### src/rtl/if_stage.sv
// Instruction-fetch stage: owns the PC, a direct-mapped one-word-per-entry
// instruction cache, and the byte-serial refill path through the shared
// memory controller. Presents pc/inst to IF/ID with a valid/stall handshake.
module if_stage #(
    parameter int          ICACHE_INDEX_BITS = 6,
    parameter int          ICACHE_TAG_BITS   = 10,
    parameter logic [31:0] RESET_PC          = 32'h0
) (
    input  logic        clk,
    input  logic        rst,
    input  logic        rdy,
    input  logic        stall_i,
    input  logic        jump_or_not,
    input  logic [31:0] jump_addr,
    output logic        mem_req_o,
    output logic [31:0] mem_addr_o,
    input  logic        mem_gnt_i,
    input  logic        mem_valid_i,
    input  logic [7:0]  mem_data_i,
    output logic [31:0] pc_o,
    output logic [31:0] inst_o,
    output logic        inst_valid_o
);

    localparam int ENTRIES = 1 << ICACHE_INDEX_BITS;

    localparam logic [1:0] IDLE  = 2'd0;
    localparam logic [1:0] FETCH = 2'd1;
    localparam logic [1:0] WAIT  = 2'd2;

    logic [1:0]  state;
    logic [31:0] pc;
    logic [2:0]  req_cnt;
    logic [2:0]  rcv_cnt;
    logic [31:0] word_buf;

    logic [ENTRIES-1:0]         cache_valid;
    logic [ICACHE_TAG_BITS-1:0] cache_tag  [ENTRIES];
    logic [31:0]                cache_data [ENTRIES];

    logic [ICACHE_INDEX_BITS-1:0] index;
    logic [ICACHE_TAG_BITS-1:0]   tag;
    logic                         hit;
    logic                         consume;
    logic                         slot_free;
    logic                         last_byte;
    logic [31:0]                  full_word;
    logic [31:0]                  pc_next;

    assign index     = pc[ICACHE_INDEX_BITS+1:2];
    assign tag       = pc[ICACHE_TAG_BITS+ICACHE_INDEX_BITS+1:ICACHE_INDEX_BITS+2];
    assign hit       = cache_valid[index] && (cache_tag[index] == tag);
    assign consume   = inst_valid_o && !stall_i;
    assign slot_free = !inst_valid_o || consume;
    assign pc_next   = pc + 32'd4;

    // The fourth byte completes the word this cycle; bypass it straight
    // into the cache and the output rather than waiting a cycle for word_buf.
    assign last_byte = (state == FETCH) && mem_valid_i && (rcv_cnt == 3'd3);
    assign full_word = {mem_data_i, word_buf[23:0]};

    // Request one byte per cycle while fewer than four have been granted;
    // a redirect kills the request in the same cycle it is seen.
    assign mem_req_o  = rdy && (state == FETCH) && !req_cnt[2] && !jump_or_not;
    assign mem_addr_o = (state == FETCH) ? (pc + {29'd0, req_cnt}) : 32'd0;

    // PC, handshake outputs, refill FSM and cache valid bits.
    // NOTE: sequential state uses non-blocking (<=) so every register samples
    // pre-edge values; blocking here would create order-dependent races.
    always_ff @(posedge clk or posedge rst) begin
        if (rst) begin
            state        <= IDLE;
            pc           <= RESET_PC;
            pc_o         <= 32'd0;
            inst_o       <= 32'd0;
            inst_valid_o <= 1'b0;
            req_cnt      <= 3'd0;
            rcv_cnt      <= 3'd0;
            word_buf     <= 32'd0;
            cache_valid  <= '0;
        end else if (rdy) begin
            // Consumed output drops unless something new loads below.
            if (consume) begin
                inst_valid_o <= 1'b0;
            end

            if (jump_or_not) begin
                pc           <= jump_addr & 32'hFFFF_FFFC;
                inst_valid_o <= 1'b0;
                state        <= IDLE;
                req_cnt      <= 3'd0;
                rcv_cnt      <= 3'd0;
            end else begin
                case (state)
                    IDLE: begin
                        if (hit) begin
                            if (slot_free) begin
                                pc_o         <= pc;
                                inst_o       <= cache_data[index];
                                inst_valid_o <= 1'b1;
                                pc           <= pc_next;
                            end
                        end else begin
                            // Refill starts even while the current output is
                            // stalled; the result parks in WAIT if needed.
                            state   <= FETCH;
                            req_cnt <= 3'd0;
                            rcv_cnt <= 3'd0;
                        end
                    end

                    FETCH: begin
                        if (mem_req_o && mem_gnt_i) begin
                            req_cnt <= req_cnt + 3'd1;
                        end
                        if (mem_valid_i) begin
                            word_buf[8*rcv_cnt[1:0] +: 8] <= mem_data_i;
                            rcv_cnt                       <= rcv_cnt + 3'd1;
                        end
                        if (last_byte) begin
                            cache_valid[index] <= 1'b1;
                            if (slot_free) begin
                                pc_o         <= pc;
                                inst_o       <= full_word;
                                inst_valid_o <= 1'b1;
                                pc           <= pc_next;
                                state        <= IDLE;
                            end else begin
                                state <= WAIT;
                            end
                        end
                    end

                    WAIT: begin
                        if (slot_free) begin
                            pc_o         <= pc;
                            inst_o       <= word_buf;
                            inst_valid_o <= 1'b1;
                            pc           <= pc_next;
                            state        <= IDLE;
                        end
                    end

                    default: state <= IDLE;
                endcase
            end
        end
    end

    // Cache tag/data fill on completion of a refill.
    // NOTE: tag and data arrays are deliberately not reset; the reset valid
    // bits alone make stale contents unobservable and keep the arrays RAM-mappable.
    always_ff @(posedge clk) begin
        if (rdy && !rst && !jump_or_not && last_byte) begin
            cache_tag[index]  <= tag;
            cache_data[index] <= full_word;
        end
    end

endmodule

### config.mk
export PLATFORM = asap7
export DESIGN_NAME = if_stage
export DESIGN_NICKNAME = d
export VERILOG_FILES = /design/src/rtl/if_stage.sv
export SDC_FILE = /design/constraint.sdc
export NUM_CORES = 2
export LEC_CHECK = 0
export BUFFER_PORTS_ARGS = -buffer_cell BUFx3_ASAP7_75t_R
export CORE_UTILIZATION = 30
export CORNER = BC
export CTS_CLUSTER_SIZE = 25
export DETAILED_ROUTE_END_ITERATION = 16
export SYNTH_ARGS = -nofsm -noshare
export SYNTH_HDL_FRONTEND = slang
export SYNTH_SLANG_ARGS = --single-unit
### constraint.sdc
# times in ps, capacitances in fF
create_clock -name clk -period 2390 [get_ports clk]
set_clock_uncertainty 20 [all_clocks]
set_input_delay 239 -clock clk [delete_from_list [all_inputs] [get_ports clk]]
set_output_delay 239 -clock clk [all_outputs]
set_load 0.5 [all_outputs]
# After elaboration in Yosys (flattened, before gate mapping)

Memories as Yosys holds them, arrays and structs flattened.
Index checks and enable logic that the tools add are counted.

Register bits: 201
RAM bits: 2,688
Output and inout port bits: 98
Word-level logic and storage cells: 109
Memories: 2

Add/subtract/negate cells: 5
$lt $le $gt $ge: 2
Equal/unequal tests: 15
Shift-type cells: 2
Multiplexer cells: 42
Bitwise gates (word level): 2
Reduce and logical (&&, ||, !) cells: 30

Memory list:

| name       | words | bits a word | rd ports | clocked after memory_dff | wr ports | line | source |
|---|---|---|---|---|---|---|---|
| cache_data | 64    | 32          | 1        | 0                        | 1        | 39   | `logic [31:0] cache_data [ENTRIES];` |
| cache_tag  | 64    | 10          | 1        | 0                        | 1        | 38   | `logic [ICACHE_TAG_BITS-1:0] cache_tag [ENTRIES];` |

Operators with widths:

| operator                                                                     | number |
|---|---|
| 32-bit two-way mux                                                           | 13 |
| 32-bit one-hot mux with 3 select lines                                       | 3 |
| 64-bit bitwise OR                                                            | 1 |
| 5-bit negator with 34-bit output                                             | 1 |
| 8-bit by 34-bit variable shift with 32-bit output, first input constant      | 1 |
| 8-bit by 34-bit indexed part select with 32-bit output                       | 1 |
| 32-bit by 3-bit adder with 32-bit output                                     | 1 |
| 32-bit by 3-bit adder with 32-bit output, second input constant              | 1 |
| 32-bit bitwise mux                                                           | 1 |
| 4-bit AND reduction                                                          | 6 |
| 3-bit two-way mux                                                            | 5 |
| 3-bit inequality test, second input constant                                 | 5 |
| 1-bit logical AND                                                            | 12 |
| 3-bit one-hot mux with 2 select lines                                        | 2 |
| 10-bit equality test                                                         | 1 |
| 2-bit two-way mux                                                            | 5 |
| 2-bit inequality test, second input constant                                 | 5 |
| 1-bit two-way mux                                                            | 9 |
| 8-bit AND reduction                                                          | 1 |
| 6-bit by 7-bit less-than comparator with 1-bit output, second input constant | 1 |
| 3-bit by 1-bit adder with 3-bit output, second input constant                | 2 |
| 1-bit binary-select mux with 6-bit select                                    | 1 |
| 1-bit demux with 6-bit select                                                | 1 |
| 6-bit by 1-bit >= comparator with 1-bit output, second input constant        | 1 |
| 13 further kinds                                                             | 18 |

# Logic depth before layout (Yosys ltp)

Depth in word-level cells: 8
Depth in mapped cells: 18

# Least setup slack after synthesis

Ideal clock, no wire load.

Kind: input-to-reg
From: input port rst
To: memory cache_data[45][10]
Arrival time: 924.7 ps
Path slack: 1,434.1 ps
Stages on the path: 7
Path buffers: 3
Cells stage by stage: INVx1 > NAND2x1 > BUFx2 > OR2x2 > BUFx2 > BUFx2 > AOI21x1

Longest elaborated chain between the ends: 6

RTL lines:

| element                                 | line | source |
|---|---|---|
| start: declaration                      | 10   | `input logic rst,` |
| 1-bit zero test                         | 154  | `if (rdy && !rst && !jump_or_not && last_byte) begin` |
| 1-bit logical AND (3 in series)         | 154  |  |
| 1-bit two-way mux                       | 154  |  |
| 1-bit two-way mux (not written as such) | 156  | `cache_data[index] <= full_word;` |
| end: declaration                        | 39   |  |

No other way between the ends.

# Worst setup path in the final report

From: register pc[2]
To: register pc[15]

Longest elaborated chain between the ends: 5
Elaborated cells between the ends (all ways): 13

RTL lines:

| element                                                                                | line         | source |
|---|---|---|
| start: declaration                                                                     | 32           | `logic [31:0] pc;` |
| start signal: assignment                                                               | 88           | `pc <= jump_addr & 32'hFFFF_FFFC;` |
| start signal: assignment                                                               | 101          | `pc <= pc_next;` |
| start signal: assignment                                                               | 126          | `pc <= pc_next;` |
| 32-bit by 3-bit adder with 32-bit output (tied with other cells)                       | 55           | `assign pc_next = pc + 32'd4;` |
| 32-bit two-way mux (tied with other cells)                                             | 97, 122, 135 |  |
| 32-bit two-way mux (tied with other cells)                                             | 120          | `if (last_byte) begin` |
| 32-bit one-hot mux with 3 select lines / 3-bit inequality test (equally long branches) | -            |  |
| 32-bit two-way mux / 4-bit AND reduction (equally long branches)                       | -            |  |

Parallel ways exist; a longest one is shown, timed or not. The select of a mux whose other input is x is not followed.
A chain may end at the register's enable or synchronous reset.

==> summary.txt <==
Outcome
  • Run status: complete, no violations

Critical path
  • R2R cell count: 14
  • Slack of the worst reg-to-reg path: 1488 ps
  • Reg-to-reg endpoint: pc[15]$_DFFE_PP0P_
  • CP most frequent cell: BUFx3
  • Reg-to-reg critical path startpoint: pc[2]$_DFFE_PP0P_
  • Slowest library cell on the worst path: AOI211x1
  • CP Max Fanout: 66
  • Startpoint-to-endpoint class of the critical path: reg2reg
  • Delay of the slowest cell on the worst path: roughly 120 ps
  • Beginning of the critical path: pc[2]$_DFFE_PP0P_
  • Kind of start point of the critical path: flip-flop
  • Data arrival time at the worst-slack endpoint: between 900 and 1000 ps
  • Last element of the critical path: pc[15]$_DFFE_PP0P_
  • Required time of the worst setup path: approximately 2500 ps
  • Critical Path Sink Type: flip-flop
  • Ordered cell list for the critical path: BUFx3, INVx6, BUFx3, BUFx3, OA21x2, AO21x1, AOI221x1, OA21x2, OR4x1, XOR2x2, AND5x1, AOI211x1, OR4x1, OA211x2

Clock tree
  • Clock root buffer: BUFx16f
  • CTS tree: done
  • Setup Buffers After CTS: 0
  • Total of hold buffers inserted after clock tree synthesis: 0
  • Clock sink count: 2,885
  • Clock network latency to the later pin of the worst-skew pair: approximately 110 ps
  • Maximum number of buffers from clock root to sink: 4
  • CTS clk-pin slew, worst paths: approximately 17 ps
  • Inserted Clock Buffers: about 160
  • Number of H-tree levels: 4
  • PostCTS Resize Cnt: 0

Detailed routing
  • WL per Instance: 4.17 µm
  • Antenna-violating nets left: 0
  • Count of vias placed by the detailed router: 142,000
  • # DRC: 0
  • Via-per-instance ratio: between 9 and 10
  • Number of detailed-route iterations in the first pass: 5
  • Total detailed-routing wirelength: approximately 64 mm
  • Violation count after the first detailed-routing iteration: ~2,600

Finish
  • Synth-to-Final Area Change: 2.77%
  • Final layout net count: 14,200
  • Finished Cell Area: about 2000 µm²
  • Antenna Cells: 0
  • Fraction of final layout cells with drive strength greater than 1: approximately a third

Yosys
  • Most area-hungry cell type in the Yosys netlist: DFFHQNx1
  • Synth unique cells: 45
  • Synth cell count leaders: DFFHQNx1 (2,688), AND2x2 (2,314), AOI21x1 (1,752)
  • Top-count cell post-synth: DFFHQNx1
  • Avg Inst Size Synth: 0.134 µm²
  • Async S/R FF share, synth: between 6 and 7%
  • Ranking of synthesized cells by area: DFFHQNx1 (39%), AOI21x1 (10%), AND2x2 (10%)
  • Top FF cell, synth: DFFHQNx1
  • Top-area cell type share of the netlist area: between 30% and 40%
  • Sequential element share of the synthesized area: 43.0%
  • Syn Std Cell Area: approximately 2000 µm²
  • Synth warnings: 1
  • Number of register bits inferred by synthesis: 2,885
  • Gate count of the mapped netlist: approximately 15,000

Global routing
  • Grt total ovfl: 0
  • Overall global routing resource usage: between 10% and 20%
  • Maximum number of pins on one net before global-route repair: about 110
  • Via count of the first global-routing pass: ~120k
  • Global-route wire length before repair: 86.5 mm

STA
  • Final worst setup slack: about 1500 ps
  • Setup-violating endpoint count in the final report: 0
  • RSZ-0062 raised after global routing: no
  • Count of endpoints failing hold in the final timing report: 0
  • Setup tns final: 0 ps
  • Fin. max-slew vios: 0
  • Share of the clock period used by the worst path after layout: a little under two fifths
  • Worst slew pin tran: approximately 320 ps
  • Maximum clock rate: 1110 MHz
  • Final critical path time including I/O delays and setup: between 900 and 1000 ps
  • Max transition margin: around 1.2%

Run
  • Max-cap violation count: 0

Die
  • DIE AREA: 6980 µm²
  • I/O pin count: roughly 150
  • Horizontal die dimension: 83.5 µm
  • Die Ht: 83.5 µm
  • Cell row count: ~300
  • Initial core utilization: a little under a third
  • Total core area: about 6600 µm²

Pwr
  • VDD IR-drop max: roughly 1200 µV
  • Ratio of total power to cell area: between 2000 and 2500 nW/µm²
  • Leakage power total: between 1000 and 1500 nW

Placed design
  • Post-DP HPWL: between 30 and 40 mm
  • Pre-CTS setup slack: roughly 1500 ps
  • RD Place Congestion: about 0.58
  • Cell area after placement: roughly 2000 µm²
  • IO buf count: between 100 and 150

Hold path
  • Hold crit path type: reg2reg
-- state kept, by name, indices dropped and copies added, names as in the netlist --
register and flops:
cache_tag 640, inst_valid_o 1, rcv_cnt 3, req_cnt 3, cache_data 2048, inst_o 32, pc 30, cache_valid 64
word_buf 32, state 2, pc_o 30
-- where the power goes --
part           switching (mW)  internal (mW)  leakage (nW)
registers              0.0253           1.80           370
logic                   0.871          0.526           993
clock network           0.695           1.05          87.8
-- layout by cell type (no fill, tap or decap), drive strengths merged, types with 39 or more instances in the layout --
cell       instances
OAI21            284
OR3              398
NOR2             722
AND4              47
AO22              67
INV              539
AND3             162
AND2            2314
AO32              39
OR2              137
AOI221            49
TIEHI            197
DFFASRHQN        197
DFFHQN          2688
NAND2            759
OA211            474
OAI22             46
OA21            1098
OA22             130
BUF              644
AO221            117
OR4              158
AOI21           1752
AO21            1122
-- metrics by stage --
step | hold slack (ps) | total power [mW] | std cells | utilization (%)
floorplan | 14.0 | 2.94 | 15100 | -
global route | 15.6 | 5.04 | 15300 | 31.0
global placement | 14.7 | 3.25 | 15000 | 29.6
CTS | 15.3 | 4.93 | 15300 | 30.9
detailed placement | 15.0 | 3.25 | 15000 | 29.6
finish | 14.8 | 4.97 | 15300 | 31.0
-- logic make-up (layout without fill, tap and decap cells) --
logic type / after synthesis / in the layout / synth area share, %
buf+inv: 2014 / 1186 / 6.64
simple gates: 4716 / 4716 / 20.9
xor+xnor: 9 / 9 / 0.0724
flops: 2885 / 2885 / 43.0
compound gates: 5272 / 5272 / 29.4
other cells: 2 / 199 / 0.00439
-- how the worst min path moves through the flow --
| stage | to | startpoint | depth (start not counted) | slack, ps |
|---|---|---|---|---|
| after floorplan | cache_tag[18][6]$_DFFE_PP_ | cache_tag[18][6]$_DFFE_PP_ | 1 | 14 |
| after global placement | cache_tag[61][6]$_DFFE_PP_ | cache_tag[61][6]$_DFFE_PP_ | 1 | 15 |
| after detailed placement | cache_tag[17][8]$_DFFE_PP_ | cache_tag[17][8]$_DFFE_PP_ | 1 | 15 |
| after CTS | cache_tag[17][8]$_DFFE_PP_ | cache_tag[17][8]$_DFFE_PP_ | 1 | 15 |
| after global routing | cache_data[41][7]$_DFFE_PP_ | cache_data[41][7]$_DFFE_PP_ | 1 | 16 |
| final | cache_data[16][15]$_DFFE_PP_ | cache_data[16][15]$_DFFE_PP_ | 1 | 15 |
-- layer usage --
layer / up-vias / track usage (%) / wire length (µm)
M5: 12 / 1.33 / 1260
M1: 48700 / - / -
M6: 0 / 0 / 21
M3: 9858 / 21.6 / 30700
M4: 623 / 3.70 / 8550
M2: 82900 / 24.5 / 23400
M7: - / 0 / 0
-- layout make-up --
class,count,area [µm²]
fill,28800,4570
clock buffer,240,83.6
timing repair buffer,404,38.3
tap,1056,30.8
multi-input combinational,9997,1000
tie,199,8.70
inverter,508,22.5
clock inverter,34,3.76
sequential,2885,859
-- critical path: cells and delay by family, from the launching register on --
family / cells / cell delay [ps]
AO/OA/AOI/OAI: 6 / 255
XOR/XNOR: 1 / 25
buffers and inverters: 4 / 184
flip-flops: 1 / 77
AND/OR/NAND/NOR: 3 / 129
Note: power is estimated with default switching activity, not from simulation.
